`config.mk`:
```
export PLATFORM = ihp-sg13g2
export DESIGN_NAME = ad7687_reader
export DESIGN_NICKNAME = d
export VERILOG_FILES = /design/src/rtl/ad7687_reader.sv
export SDC_FILE = /design/constraint.sdc
export NUM_CORES = 1
export LEC_CHECK = 0
export BUFFER_PORTS_ARGS = -buffer_cell sg13g2_buf_1
export CORE_ASPECT_RATIO = 0.8
export CORE_UTILIZATION = 40
export CTS_CLUSTER_DIAMETER = 40
export CTS_CLUSTER_SIZE = 8
export DETAILED_ROUTE_END_ITERATION = 6
export PLACE_DENSITY_LB_ADDON = 0.1
export SETUP_SLACK_MARGIN = 0.15
export SYNTH_ARGS = -nofsm -noshare
export SYNTH_HDL_FRONTEND = slang
export SYNTH_SLANG_ARGS = --single-unit
```
`constraint.sdc`:
```
create_clock -name clk -period 1.3 [get_ports clk]
set_clock_uncertainty 0.2 [all_clocks]
set_input_delay 0.26 -clock clk [delete_from_list [all_inputs] [get_ports clk]]
set_output_delay 0.26 -clock clk [all_outputs]
set_load 0.05 [all_outputs]
```
`src/rtl/ad7687_reader.sv`:
```
// Capture engine for a 16-bit AD7687/AD7980-class SAR ADC: pulses CNV, then clocks
// the result out on SCLK MSB-first and presents it with a one-cycle valid strobe.
module ad7687_reader #(
    parameter int unsigned DATA_WIDTH  = 16,
    parameter int unsigned CLK_DIV     = 4,
    parameter int unsigned CONV_CYCLES = 300
) (
    input  logic                  clk,
    input  logic                  rstn,
    input  logic                  start,
    input  logic                  sdo,
    output logic                  cnv,
    output logic                  sclk,
    output logic [DATA_WIDTH-1:0] data,
    output logic                  valid,
    output logic                  busy,
    output logic [2:0]            export_state
);

    localparam int unsigned CW  = $clog2(CONV_CYCLES + 1);
    localparam int unsigned DVW = $clog2(CLK_DIV + 1);
    localparam int unsigned BW  = $clog2(DATA_WIDTH + 1);

    typedef enum logic [2:0] {
        IDLE    = 3'd0,
        CONVERT = 3'd1,
        ACQ     = 3'd2,
        DONE    = 3'd3
    } state_t;

    state_t                state;
    state_t                state_nxt;
    logic [CW-1:0]         conv_cnt;
    logic [DVW-1:0]        div_cnt;
    logic [BW-1:0]         bit_cnt;
    logic [DATA_WIDTH-1:0] shreg;

    logic conv_last;
    logic div_wrap;
    logic sclk_rise;
    logic acq_done;
    logic valid_nxt;

    // State register
    always_ff @(posedge clk or negedge rstn) begin
        if (!rstn) begin
            state <= IDLE;
        end else begin
            state <= state_nxt;
        end
    end

    // Next-state logic; unused codes fall back to IDLE
    always_comb begin
        state_nxt = state;
        case (state)
            IDLE:    if (start) state_nxt = CONVERT;
            CONVERT: if (conv_last) state_nxt = ACQ;
            ACQ:     if (acq_done) state_nxt = DONE;
            DONE:    state_nxt = IDLE;
            default: state_nxt = IDLE;
        endcase
    end

    // Per-state control decode
    always_comb begin
        conv_last = 1'b0;
        div_wrap  = 1'b0;
        sclk_rise = 1'b0;
        acq_done  = 1'b0;
        valid_nxt = 1'b0;
        case (state)
            CONVERT: conv_last = (conv_cnt == CW'(CONV_CYCLES - 1));
            ACQ: begin
                div_wrap  = (div_cnt == DVW'(CLK_DIV - 1));
                sclk_rise = div_wrap && !sclk;
                // last toggle is the falling edge after the final captured bit
                acq_done  = div_wrap && sclk && (bit_cnt == BW'(DATA_WIDTH));
            end
            DONE:    valid_nxt = 1'b1;
            default: ;
        endcase
    end

    // Registered outputs, counters and shift register
    always_ff @(posedge clk or negedge rstn) begin
        if (!rstn) begin
            cnv      <= 1'b0;
            sclk     <= 1'b0;
            data     <= '0;
            valid    <= 1'b0;
            busy     <= 1'b0;
            conv_cnt <= '0;
            div_cnt  <= '0;
            bit_cnt  <= '0;
            shreg    <= '0;
        end else begin
            cnv   <= (state_nxt == CONVERT);
            busy  <= (state_nxt != IDLE);
            valid <= valid_nxt;
            if (valid_nxt) begin
                data <= shreg;
            end

            conv_cnt <= (state == CONVERT) ? conv_cnt + CW'(1) : '0;

            if (state == ACQ && !div_wrap) begin
                div_cnt <= div_cnt + DVW'(1);
            end else begin
                div_cnt <= '0;
            end

            if (state != ACQ) begin
                sclk <= 1'b0;
            end else if (div_wrap) begin
                sclk <= ~sclk;
            end

            if (state != ACQ) begin
                bit_cnt <= '0;
            end else if (sclk_rise) begin
                bit_cnt <= bit_cnt + BW'(1);
            end

            if (sclk_rise) begin
                shreg <= {shreg[DATA_WIDTH-2:0], sdo};
            end
        end
    end

    assign export_state = state;

endmodule

```
; Word-level counts from Yosys, hierarchy flattened
; Cells that the tools add are included.
; W data, S select, Z words.
[totals]
register_bits = 56
input_bits = 4
word_cells = 47
[op_classes]
addsub = 3
n_eq_ne = 8
n_mux = 15
bitwise_logic = 1
n_reduce_logical = 10
[op_table]
columns = cell, count
row1 = $mux W3, 4
row2 = $mux W5, 2
row3 = $add A9 B1 Y9 const B, 1
row4 = $eq A3 B2 Y1 const B, 3
row5 = $eq A9 B9 Y1 const B, 1
row6 = $mux W9, 1
row7 = $pmux W3 S3, 1
row8 = $mux W1, 7
row9 = $eq A3 B1 Y1 const B, 2
row10 = $add A5 B1 Y5 const B, 1
row11 = $eq A5 B5 Y1 const B, 1
row12 = $logic_and A1 B1 Y1, 4
row13 = $reduce_bool A2 Y1, 2
row14 = $add A3 B1 Y3 const B, 1
row15 = $logic_not A3 Y1, 1
row16 = $ne A3 B2 Y1 const B, 1
row17 = $reduce_bool A3 Y1, 1
row18 = $logic_not A1 Y1, 2
row19 = $not A1 Y1, 1

; Longest topological paths before layout
; Gate-level depths: netlist of run 1.
[logic_depth]
word_depth = 7
depth_mapped = 6

; Worst setup path after synthesis of run 1
; No wires, ideal clock.
[synth_path]
path_kind = register to register
start = reg state[0], in the netlist export_state[0]
end = reg shreg[10]
setup_ns = 0.122
arrival_ns = 1.100
t_required_ns = 0.978
path_slack_ns = -0.121
path_stages_with_launch = 7
period_less_slack_ns = 1.421
cell_sequence = dfrbpq_1 > nand2b_2 > nor3_2 > nor2b_2 > buf_8 > buf_16 > mux2_1
[synth_via]
elab_chain_cells = 2
[synth_lines]
columns = element, line
row1 = start: declaration, 31  ; state_t state;
row2 = start signal: assignment, 49  ; state <= state_nxt;
row3 = $eq A3 B2 Y1, 72  ; case (state)
row4 = $mux W1, 72
row5 = end signal: assignment, 126  ; shreg <= {shreg[DATA_WIDTH-2:0], sdo};
row6 = end: declaration, 36  ; logic [DATA_WIDTH-1:0] shreg;
; No other way between the ends.
; A chain may end at the register's enable or synchronous reset.

; Worst setup path in the final report of run 1
[layout_path]
start = reg div_cnt[0]
end = reg shreg[2]
[layout_via]
elab_chain_cells = 3
[layout_lines]
columns = element, line
row1 = start: declaration, 34  ; logic [DVW-1:0] div_cnt;
row2 = start signal: assignment, 108  ; div_cnt <= div_cnt + DVW'(1);
row3 = $eq A3 B2 Y1, 75  ; div_wrap = (div_cnt == DVW'(CLK_DIV - 1));
row4 = $logic_and A1 B1 Y1, 76  ; sclk_rise = div_wrap && !sclk;
row5 = $mux W1, 72
; No other way between the ends.

==> impl_metrics.env, run 1 <==
export IMPL_status="finished clean"
export IMPL_clk_pin_slew_worst_paths_ns=0.05
export IMPL_worst_hold_startpoint="sdo"
export IMPL_estimated_wirelength_of_the_detail_placed_design_um=4350
export IMPL_numCtsBuffers=9
export IMPL_final_cell_mix="dfrbpq_1 (48), buf_1 (43), mux2_1 (33)"
export IMPL_reg2reg_to="shreg[2]"
export IMPL_wl_per_cell_um=25.2
export IMPL_ys_warnings_count=1
export IMPL_cp_buffers_inverters=1
export IMPL_yosysUniqueCellTypes=30
export IMPL_timing_hold_violations_final=0
export IMPL_portBuffers=25
export IMPL_highest_metal_layer_with_signal_wires="Metal4"
export IMPL_layoutNonFillerInstCount=233
export IMPL_cts_htree_levels=3
export IMPL_grt_first_pass_wirelength_um=9340
export IMPL_ys_seq_elements=55
export IMPL_crit_path_max_incr_delay_ns=0.21
export IMPL_worst_setup_path_end_kind="flip-flop"
export IMPL_n_antenna_cell=0
export IMPL_origin_of_the_critical_flop_to_flop_path="div_cnt[0]"
export IMPL_fraction_of_layout_cells_with_a_size_suffix_above_1_pct=16.3
export IMPL_detail_route_drc_violations=0
export IMPL_path_class="reg -> reg"
export IMPL_slew_limit_headroom_pct=91.1
export IMPL_dpl_cell_count=208
export IMPL_worst_hold_path_num_cells=2
export IMPL_routed_via_count=1329
export IMPL_finalCritPeriodShare_pct=89.6
export IMPL_grt_pass1_vias=1398
export IMPL_critical_path_startpoint_type="flip-flop"
export IMPL_cts_root_buffer="buf_4"
export IMPL_dieArea_um2=18700
export IMPL_grt_overflow_total=0
export IMPL_final_core_utilization_pct=48.2
export IMPL_cts_sink_count=55
export IMPL_routedLengthmetal2_um=3340
export IMPL_pins_over_their_fanout_limit=0
export IMPL_layout_commonest_cell="dfrbpq_1"
export IMPL_detailroute_wirelength_metal3_um=2540
export IMPL_cp_arrival_ns=1.08
export IMPL_drtAntennaViolNets=0
export IMPL_final_max_slew_violation_count=0
export IMPL_largest_net_degree_at_the_start_of_global_routing=9
export IMPL_floorplan_core_area_um2=9850
export IMPL_fin_nets=232
export IMPL_reg2regPathDepth=5
export IMPL_synthesis_instances=170
export IMPL_cp_top_family="simple AND/OR/NAND/NOR gates"
export IMPL_worst_path_cell_trace="nand2_2, nor3_2, nor2b_2, buf_2, mux2_1"
export IMPL_ff2ff_setup_slack_ns=0.14
export IMPL_die_h_um=126
export IMPL_power_density_nw_per_um2=622
export IMPL_final_hold_worst_slack_ns=0.0266
export IMPL_crit_slowest_cell="dfrbpq_2"
export IMPL_vias_per_cell=5.70
export IMPL_detailedRoute_firstIterationViolations=32
export IMPL_seq_area_frac_synth_pct=65.3
export IMPL_placer_congestion=0.458
export IMPL_worst_voltage_drop_across_the_vdd_grid_mv=3.66
export IMPL_postSynthNetCount=174
export IMPL_cts_hold_buffers_added=0
export IMPL_fmax_ghz=0.859
export IMPL_die_width_um=149
export IMPL_cp_max_fo=3
export IMPL_firstDrtPassIters=3
export IMPL_whs_endpoint="shreg[0]"
export IMPL_worst_ep_required_time_ns=1.22
export IMPL_syn_to_final_growth_pct=15.2
export IMPL_hold_path_class="in -> reg"
export IMPL_floorplan_tapcells=0
export IMPL_cts_tree="done"
export IMPL_tightestPinTransition_ns=0.222
export IMPL_global_route_usage_total_pct=4.58
export IMPL_worst_skew_pair_latency_ns=0.23
export IMPL_rsz0062_at_grt="yes"
export IMPL_core_rowCount=23
export IMPL_start_util_pct=41.9
export IMPL_fin_setup_tns_ns=0
export IMPL_timing_final_crit_period_ns=1.16
export IMPL_synth_area_per_cell_um2=24.3
export IMPL_cts_path_max_buffers=2
export IMPL_wirelength_um=5880
export IMPL_drv_max_cap_violation_count=0
export IMPL_initial_antenna_violation_count=0
export IMPL_ios=27
export IMPL_p_leak_nw=343
export IMPL_setup_violations_final=0
export IMPL_post_synth_instance_area_um2=4130
export IMPL_detail_route_metal4_wl_um=3
-- cell type report --
| class | count | area (um2) |
|---|---|---|
| repair buffers | 53 | 512 |
| fillers | 564 | 5100 |
| multi-input cells | 99 | 1300 |
| flip-flops and latches | 55 | 2710 |
| clock buffers | 15 | 174 |
| inverters | 9 | 49.0 |
| clock inverters | 1 | 5.44 |
| tie cells | 1 | 7.26 |
-- metrics by stage --
step                instance area [um2]  setup slack, ns  total power (W)
floorplan                          4130         -0.00615          0.00229
global placement                   4420            0.122          0.00232
detailed placement                 4420           0.0699          0.00233
CTS                                4640            0.101          0.00297
global route                       4750           0.0612          0.00303
finish                             4750            0.135          0.00295
-- kinds of logic after synthesis --
group	after synthesis	synth area share (%)
AO/OA/AOI/OAI	5	1.19
multiplexers	33	14.5
other	1	0.176
AND/OR/NAND/NOR	48	10.6
buffers and inverters	15	3.61
flip-flops	55	65.3
XOR/XNOR	13	4.57
-- flip-flops by register name, summed over array words and instances, names as in the netlist --
name          count
data             16
shreg            16
conv_cnt          9
bit_cnt           5
div_cnt           3
export_state      2
busy              1
cnv               1
sclk              1
valid             1
-- worst reg2reg max path, stage by stage (launching register included) --
cell and delay (ns):
dfrbpq_2 0.21, nand2_2 0.07, nor3_2 0.11, nor2b_2 0.18, buf_2 0.13, mux2_1 0.16
-- worst max path at each step --
stage | startpoint | to | slack [ns] | cells after the start
2_1_floorplan | export_state[0] | shreg[10] | -0.006 | 6
3_3_place_gp | sclk | bit_cnt[4] | 0.12 | 4
3_5_place_dp | div_cnt[0] | shreg[8] | 0.07 | 5
4_1_cts | export_state[0] | export_state[0] | 0.10 | 2
5_1_grt | export_state[0] | shreg[2] | 0.06 | 5
6_report | div_cnt[0] | shreg[2] | 0.14 | 5
-- routing by layer --
layer   vias to the layer above  track usage (%)
Metal1                      740                -
Metal2                      587             11.3
Metal3                        2             7.42
Metal4                        0                0
Metal5                        -                0
-- synth_stat cells --
master / instances / area share, %
nand2_2: 1 / 0.26
o21ai_1: 2 / 0.44
buf_1: 3 / 0.53
xor2_1: 5 / 1.8
a21o_1: 1 / 0.31
nand3_1: 3 / 0.66
nand3b_1: 1 / 0.31
buf_2: 1 / 0.22
nand2_1: 5 / 0.88
nor4_1: 4 / 1.1
a21oi_1: 2 / 0.44
nor2_1: 18 / 3.2
buf_16: 1 / 1.1
and2_1: 2 / 0.44
inv_1: 9 / 1.2
nor2b_2: 1 / 0.31
nor2b_1: 1 / 0.22
buf_8: 1 / 0.57
nand2b_2: 1 / 0.35
and4_1: 1 / 0.35
or2_1: 1 / 0.22
tielo: 1 / 0.18
mux2_1: 33 / 15
dfrbpq_1: 55 / 65
nor3_1: 2 / 0.44
xnor2_1: 8 / 2.8
nand4_1: 4 / 1.1
nor3_2: 1 / 0.40
and3_1: 1 / 0.31
nand2b_1: 1 / 0.22
-- report_power, final --
part	internal, W	total (W)	switching, W
Clock	0.000309	0.000660	0.000350
Sequential	0.00225	0.00225	0
Combinational	0.0000131	0.0000400	0.0000268
Total	0.00258	0.00295	0.000377
-- repair_timing --
item | 4_1_cts | 5_1_grt
setup buffers | 0 | 9
hold endpoints to repair | 0 | 0
resized for setup | 9 | 12
cloned | 0 | 0
pin swaps | 0 | 5
endpoints found under the setup margin | 22 | 28
No activity file was read; power rests on OpenSTA's default activity.
==> run 2: changes to the inputs <==
--- a/config.mk
+++ b/config.mk
@@ -12,7 +12,7 @@
 export CTS_CLUSTER_SIZE = 8
 export DETAILED_ROUTE_END_ITERATION = 6
 export PLACE_DENSITY_LB_ADDON = 0.1
-export SETUP_SLACK_MARGIN = 0.15
+export SETUP_SLACK_MARGIN = 0.4
 export SYNTH_ARGS = -nofsm -noshare
 export SYNTH_HDL_FRONTEND = slang
 export SYNTH_SLANG_ARGS = --single-unit
==> constraint.sdc (replaced) <==
create_clock -name clk -period 1.3 [get_ports clk]
set_clock_uncertainty 0.2 [all_clocks]
set_input_delay 0.26 -clock clk [delete_from_list [all_inputs] [get_ports clk]]
set_output_delay 0.26 -clock clk [all_outputs]
set_load 0.005 [all_outputs]
==> run 2 against run 1 <==
- sequential share of layout area fell by 4.3 points
- maximum frequency is 0.67% lower
- combinational power up 9.5%
- setup slack worse by 0.0079 ns
- wire length increased by 8.6%
- clock power is 3.0% higher
- register-to-register slack hardly changed
- critical path depth unchanged
- first-iteration DRC count grew 91%
- flip-flop and latch count is the same
- critical endpoint is now shreg[3]
- largest power group unchanged
==> impl_metrics.env, run 2 (synthesis results as in run 1) <==
export IMPL_status="finished clean"
export IMPL_power_density_nw_per_um2=577
export IMPL_fin_setup_tns_ns=0
export IMPL_timing_final_crit_period_ns=1.17
export IMPL_whs_endpoint="busy"
export IMPL_reg2reg_to="shreg[3]"
export IMPL_largest_net_degree_at_the_start_of_global_routing=9
export IMPL_ff2ff_setup_slack_ns=0.13
export IMPL_final_cell_mix="dfrbpq_1 (44), buf_1 (41), mux2_1 (33)"
export IMPL_n_antenna_cell=0
export IMPL_detail_route_drc_violations=0
export IMPL_fraction_of_layout_cells_with_a_size_suffix_above_1_pct=31.0
export IMPL_cts_tree="done"
export IMPL_grt_pass1_vias=1551
export IMPL_pins_over_their_fanout_limit=0
export IMPL_initial_antenna_violation_count=0
export IMPL_timing_critical_path_depth=5
export IMPL_placer_congestion=0.483
export IMPL_die_h_um=126
export IMPL_cp_max_fo=8
export IMPL_timing_hold_violations_final=0
export IMPL_final_max_slew_violation_count=0
export IMPL_ios=27
export IMPL_cp_arrival_ns=1.10
export IMPL_grt_overflow_total=0
export IMPL_worst_hold_path_num_cells=3
export IMPL_crit_slowest_cell="dfrbpq_2"
export IMPL_path_class="reg -> reg"
export IMPL_combPwrFrac_pct=1.5
export IMPL_setup_violations_final=0
export IMPL_grt_first_pass_wirelength_um=10200
export IMPL_numCtsBuffers=9
export IMPL_hold_path_class="in -> reg"
export IMPL_start_util_pct=41.9
export IMPL_fmax_ghz=0.853
export IMPL_worst_path_cell_trace="nand2b_2, nor3_2, nor2b_2, buf_8, mux2_1"
export IMPL_cts_sink_count=55
export IMPL_detailedRoute_firstIterationViolations=61
export IMPL_firstDrtPassIters=4
export IMPL_global_route_usage_total_pct=4.92
export IMPL_drtAntennaViolNets=0
export IMPL_cts_root_buffer="buf_4"
export IMPL_dieArea_um2=18700
export IMPL_worst_voltage_drop_across_the_vdd_grid_mv=8.17
export IMPL_worst_hold_startpoint="start"
export IMPL_cp_buffers_inverters=1
export IMPL_origin_of_the_critical_flop_to_flop_path="export_state[0]"
export IMPL_drv_max_cap_violation_count=0
export IMPL_reg2regPathDepth=5
export IMPL_biggestRegsByFlops="data x16, shreg x16, conv_cnt x9"
export IMPL_layout_commonest_cell="dfrbpq_1"
export IMPL_floorplan_core_area_um2=9850
export IMPL_finalCritPeriodShare_pct=90.2
export IMPL_worst_ep_required_time_ns=1.22
export IMPL_wirelength_um=6390
export IMPL_crit_path_max_incr_delay_ns=0.19
export IMPL_vias_per_cell=5.54
export IMPL_power_switching_share_pct=13.3
export IMPL_clk_pin_slew_worst_paths_ns=0.05
export IMPL_tightestPinTransition_ns=0.184
export IMPL_fin_nets=260
export IMPL_pwr_share_clk_pct=22.8
export IMPL_rsz0062_at_grt="yes"
export IMPL_estimated_wirelength_of_the_detail_placed_design_um=4290
export IMPL_wl_per_cell_um=24.5
export IMPL_portBuffers=25
export IMPL_p_leak_nw=325
export IMPL_final_hold_worst_slack_ns=0.0364
export IMPL_p_int_w=0.00258
export IMPL_routed_via_count=1447
export IMPL_worst_skew_pair_latency_ns=0.24
export IMPL_power_switching_w=0.000396
export IMPL_cp_top_family="simple AND/OR/NAND/NOR gates"
export IMPL_critical_path_startpoint_type="flip-flop"
export IMPL_die_width_um=149
export IMPL_core_rowCount=23
export IMPL_slew_limit_headroom_pct=92.7
export IMPL_worst_setup_path_end_kind="flip-flop"
export IMPL_cts_htree_levels=3
export IMPL_seqPwrFrac_pct=75.7
export IMPL_cts_path_max_buffers=2
export IMPL_syn_to_final_growth_pct=25.0
export IMPL_floorplan_tapcells=0
==> run 2: changes by cell type in the layout (fill, tap and decap cells not counted), sizes merged <==
cell,previous run,this run
buf,68,95
dlygate4sd3,0,1
==> run 2: metal layers <==
layer	wire length (um)	share of wire (%)	vias up	GRT usage [%]
Metal1	-	-	794	-
Metal4	70	1.1	0	0
Metal3	2550	40	15	7.23
Metal2	3770	59	638	13.1
Metal5	0	0	-	0
==> run 2: power by group through the flow <==
stage	registers [W]	logic, W	clock network (W)
after floorplan	0.00229	0.000000871	0
after detailed placement	0.00229	0.0000426	0
after CTS	0.00225	0.0000430	0.000698
after global placement	0.00229	0.0000415	0
final	0.00225	0.0000438	0.000680
after global routing	0.00225	0.0000482	0.000764
==> run 2: worst max path at each step <==
stage | start | to
2_1_floorplan | export_state[0] | shreg[10]
3_3_place_gp | div_cnt[0] | shreg[4]
3_5_place_dp | div_cnt[0] | shreg[1]
4_1_cts | export_state[0] | shreg[15]
5_1_grt | export_state[0] | shreg[15]
6_report | export_state[0] | shreg[3]
==> run 2: repair_timing <==
item,CTS,global route
endpoints found under the hold margin,0,1
pin swaps,9,7
gates resized for setup,44,17
hold buffers,0,1
endpoints found under the setup margin,75,76
setup buffers,25,9
==> run 2: metrics by stage <==
stage	area (um2)	instances	utilization, %	worst slack [ns]	power, W
3_3_place_gp	4480	210	45.5	0.0998	0.00233
6_report	5160	261	52.4	0.127	0.00298
5_1_grt	5160	261	52.4	0.0654	0.00306
2_1_floorplan	4210	170	-	0.0906	0.00229
3_5_place_dp	4480	210	45.5	0.0398	0.00233
4_1_cts	5000	251	50.7	0.120	0.00299
==> run 2: cell type report <==
| cell class | instances | area [um2] |
|---|---|---|
| inverter | 9 | 63.5 |
| clock buffer | 15 | 174 |
| sequential | 55 | 2710 |
| fill | 546 | 4690 |
| tie | 1 | 7.26 |
| multi-input combinational | 99 | 1320 |
| timing repair buffer | 81 | 867 |
| clock inverter | 1 | 5.44 |
==> run 2: worst register-to-register path, stage delays in order (launching register included) <==
cell	delay, ns
dfrbpq_2	0.19
nand2b_2	0.11
nor3_2	0.08
nor2b_2	0.19
buf_8	0.13
mux2_1	0.16
==> run 3: changes to the inputs <==
--- a/config.mk
+++ b/config.mk
@@ -7,12 +7,14 @@
 export LEC_CHECK = 0
 export BUFFER_PORTS_ARGS = -buffer_cell sg13g2_buf_1
 export CORE_ASPECT_RATIO = 0.8
+export CORE_MARGIN = 25
 export CORE_UTILIZATION = 40
 export CTS_CLUSTER_DIAMETER = 40
 export CTS_CLUSTER_SIZE = 8
 export DETAILED_ROUTE_END_ITERATION = 6
-export PLACE_DENSITY_LB_ADDON = 0.1
+export PLACE_DENSITY = 0.69
 export SETUP_SLACK_MARGIN = 0.4
+export SLEW_MARGIN = 40
 export SYNTH_ARGS = -nofsm -noshare
 export SYNTH_HDL_FRONTEND = slang
 export SYNTH_SLANG_ARGS = --single-unit
==> run 3 against run 2 <==
- non-clock buffer count increased by 10
- cell count increased by 3.8%
- final area increased by 2.7%
- wire length increased by 0.42%
- utilization increased by 1.7 points
- power decreased by 0.46%
- sequential power about the same
- first-iteration DRC count decreased by 8.2%
- combinational power decreased by 9.6%
- flip-flop and latch count unchanged
- hold slack improved by 0.025 ns
- global-route usage decreased by 1.1 points
- critical path type unchanged
- largest power group unchanged
==> impl_metrics.env, run 3 (synthesis results as in run 1) <==
export IMPL_p_leak_nw=319
export IMPL_power_switching_share_pct=13.0
export IMPL_combPwrFrac_pct=1.3
export IMPL_busiest_layer="Metal2"
export IMPL_portBuffers=25
export IMPL_cts_path_max_buffers=2
export IMPL_global_route_usage_total_pct=3.81
export IMPL_syn_to_final_growth_pct=28.4
export IMPL_critical_path_startpoint_type="flip-flop"
export IMPL_setup_violations_final=0
export IMPL_floorplan_tapcells=0
export IMPL_cts_root_buffer="buf_4"
export IMPL_estimated_wirelength_of_the_detail_placed_design_um=4160
export IMPL_core_rowCount=23
export IMPL_largest_net_degree_at_the_start_of_global_routing=9
export IMPL_start_util_pct=42.1
export IMPL_routed_via_count=1472
export IMPL_firstDrtPassIters=4
export IMPL_hold_path_class="in -> reg"
export IMPL_timing_hold_violations_final=0
export IMPL_dieArea_um2=23000
export IMPL_finalCritPeriodShare_pct=88.7
export IMPL_wirelength_um=6410
export IMPL_worst_skew_pair_latency_ns=0.24
export IMPL_rsz0062_at_grt="yes"
export IMPL_power_switching_w=0.000385
export IMPL_status="finished clean"
export IMPL_slew_limit_headroom_pct=90.8
export IMPL_layout_commonest_cell="buf_1"
export IMPL_worst_ep_required_time_ns=1.21
export IMPL_worst_setup_path_end_kind="flip-flop"
export IMPL_worst_path_cell_trace="nand2b_2, nor3_2, nor2b_2, buf_8, mux2_1"
export IMPL_floorplan_core_area_um2=9810
export IMPL_cp_max_fo=8
export IMPL_detailedRoute_firstIterationViolations=56
export IMPL_die_h_um=141
export IMPL_crit_path_max_incr_delay_ns=0.19
export IMPL_multi_input_area_um2=1360
export IMPL_drv_max_cap_violation_count=0
export IMPL_metal2_usage_pct=8.20
export IMPL_vias_per_cell=5.43
export IMPL_placer_congestion=0.501
export IMPL_cts_sink_count=55
export IMPL_cp_arrival_ns=1.07
export IMPL_layout_setup_ws_ns=0.147
export IMPL_post_route_cell_area_um2=5300
export IMPL_detail_route_drc_violations=0
export IMPL_grt_overflow_total=0
export IMPL_drtAntennaViolNets=0
export IMPL_numCtsBuffers=9
export IMPL_grt_use_metal4_pct=0
export IMPL_cts_htree_levels=3
export IMPL_fin_nets=270
export IMPL_path_class="reg -> reg"
export IMPL_worst_voltage_drop_across_the_vdd_grid_mv=12.1
export IMPL_power_density_nw_per_um2=559
export IMPL_initial_antenna_violation_count=0
export IMPL_timing_final_crit_period_ns=1.15
export IMPL_final_max_slew_violation_count=0
export IMPL_final_hold_worst_slack_ns=0.0619
export IMPL_ios=27
export IMPL_grt_pass1_vias=1648
export IMPL_fmax_ghz=0.867
export IMPL_grt_first_pass_wirelength_um=9850
export IMPL_cts_tree="done"
export IMPL_final_cell_mix="buf_1 (53), dfrbpq_1 (40), mux2_1 (33)"
export IMPL_fin_setup_tns_ns=0
export IMPL_dpl_cell_count=205
export IMPL_pre_cts_ws_ns=0.119
export IMPL_tightestPinTransition_ns=0.231
export IMPL_seqPwrFrac_pct=76.1
export IMPL_pins_over_their_fanout_limit=0
export IMPL_clk_pin_slew_worst_paths_ns=0.05
export IMPL_n_antenna_cell=0
export IMPL_sequential_cell_area_um2=2720
export IMPL_fill_cells=514
export IMPL_fraction_of_layout_cells_with_a_size_suffix_above_1_pct=33.2
export IMPL_p_int_w=0.00258
export IMPL_pwr_share_clk_pct=22.6
export IMPL_crit_slowest_cell="dfrbpq_2"
export IMPL_biggestRegsByFlops="data x16, shreg x16, conv_cnt x9"
export IMPL_wl_per_cell_um=23.7
export IMPL_globalRoutemetal3Util_pct=7.12
export IMPL_layoutNonFillerInstCount=271
export IMPL_place_area_um2=4440
export IMPL_die_width_um=164
run 3: layer usage:
| layer | wire [um] | vias to the layer above | part of all wire, % |
|---|---|---|---|
| Metal5 | 0 | - | 0 |
| Metal4 | 42 | 0 | 0.66 |
| Metal3 | 3150 | 10 | 49 |
| Metal2 | 3220 | 644 | 50 |
| Metal1 | - | 818 | - |
run 3: worst paths after layout:
check / from / to / slack (ns) / cells after the start
setup / recovery: export_state[0] / shreg[10] / 0.15 / 5
hold / removal: start / busy / 0.06 / 3
setup reg to reg: export_state[0] / shreg[10] / 0.15 / 5
hold reg to reg: bit_cnt[4] / export_state[0] / 0.11 / 2
max in group asynchronous: rstn / data[6] / 0.49 / 2
min in group asynchronous: rstn / data[2] / 0.11 / 1
run 3: cell type report:
cell class | instances | share of cell area (%)
Inverter | 9 | 0.993
Tie cell | 1 | 0.137
Clock buffer | 15 | 3.29
Timing Repair Buffer | 91 | 18.4
Sequential cell | 55 | 51.4
Multi-Input combinational cell | 99 | 25.7
Clock inverter | 1 | 0.103
run 3: through the flow:
stage | util [%] | power (W)
finish | 54.0 | 0.00296
detailed placement | 45.2 | 0.00232
CTS | 51.5 | 0.00298
global placement | 45.2 | 0.00232
global route | 54.0 | 0.00304
floorplan | - | 0.00229
run 3: critical path: cells and delay by family (launching register included):
kind	cells	cell delay, ns
multiplexers	1	0.15
flip-flops	1	0.19
AND/OR/NAND/NOR	3	0.38
buffers and inverters	1	0.11
run 3: timing repair:
action / in CTS / in global routing
gates resized for setup: 49 / 26
setup endpoints to repair: 73 / 76
setup buffers: 35 / 14
pin swaps: 13 / 8
endpoints found under the hold margin: 0 / 1
hold buffers: 0 / 1
run 3: power groups by stage:
stage / combinational, W / sequential (W) / clock [W]
2_1_floorplan: 0.000000871 / 0.00229 / 0
3_3_place_gp: 0.0000380 / 0.00229 / 0
3_5_place_dp: 0.0000382 / 0.00229 / 0
4_1_cts: 0.0000383 / 0.00225 / 0.000686
5_1_grt: 0.0000435 / 0.00225 / 0.000743
6_report: 0.0000396 / 0.00225 / 0.000670
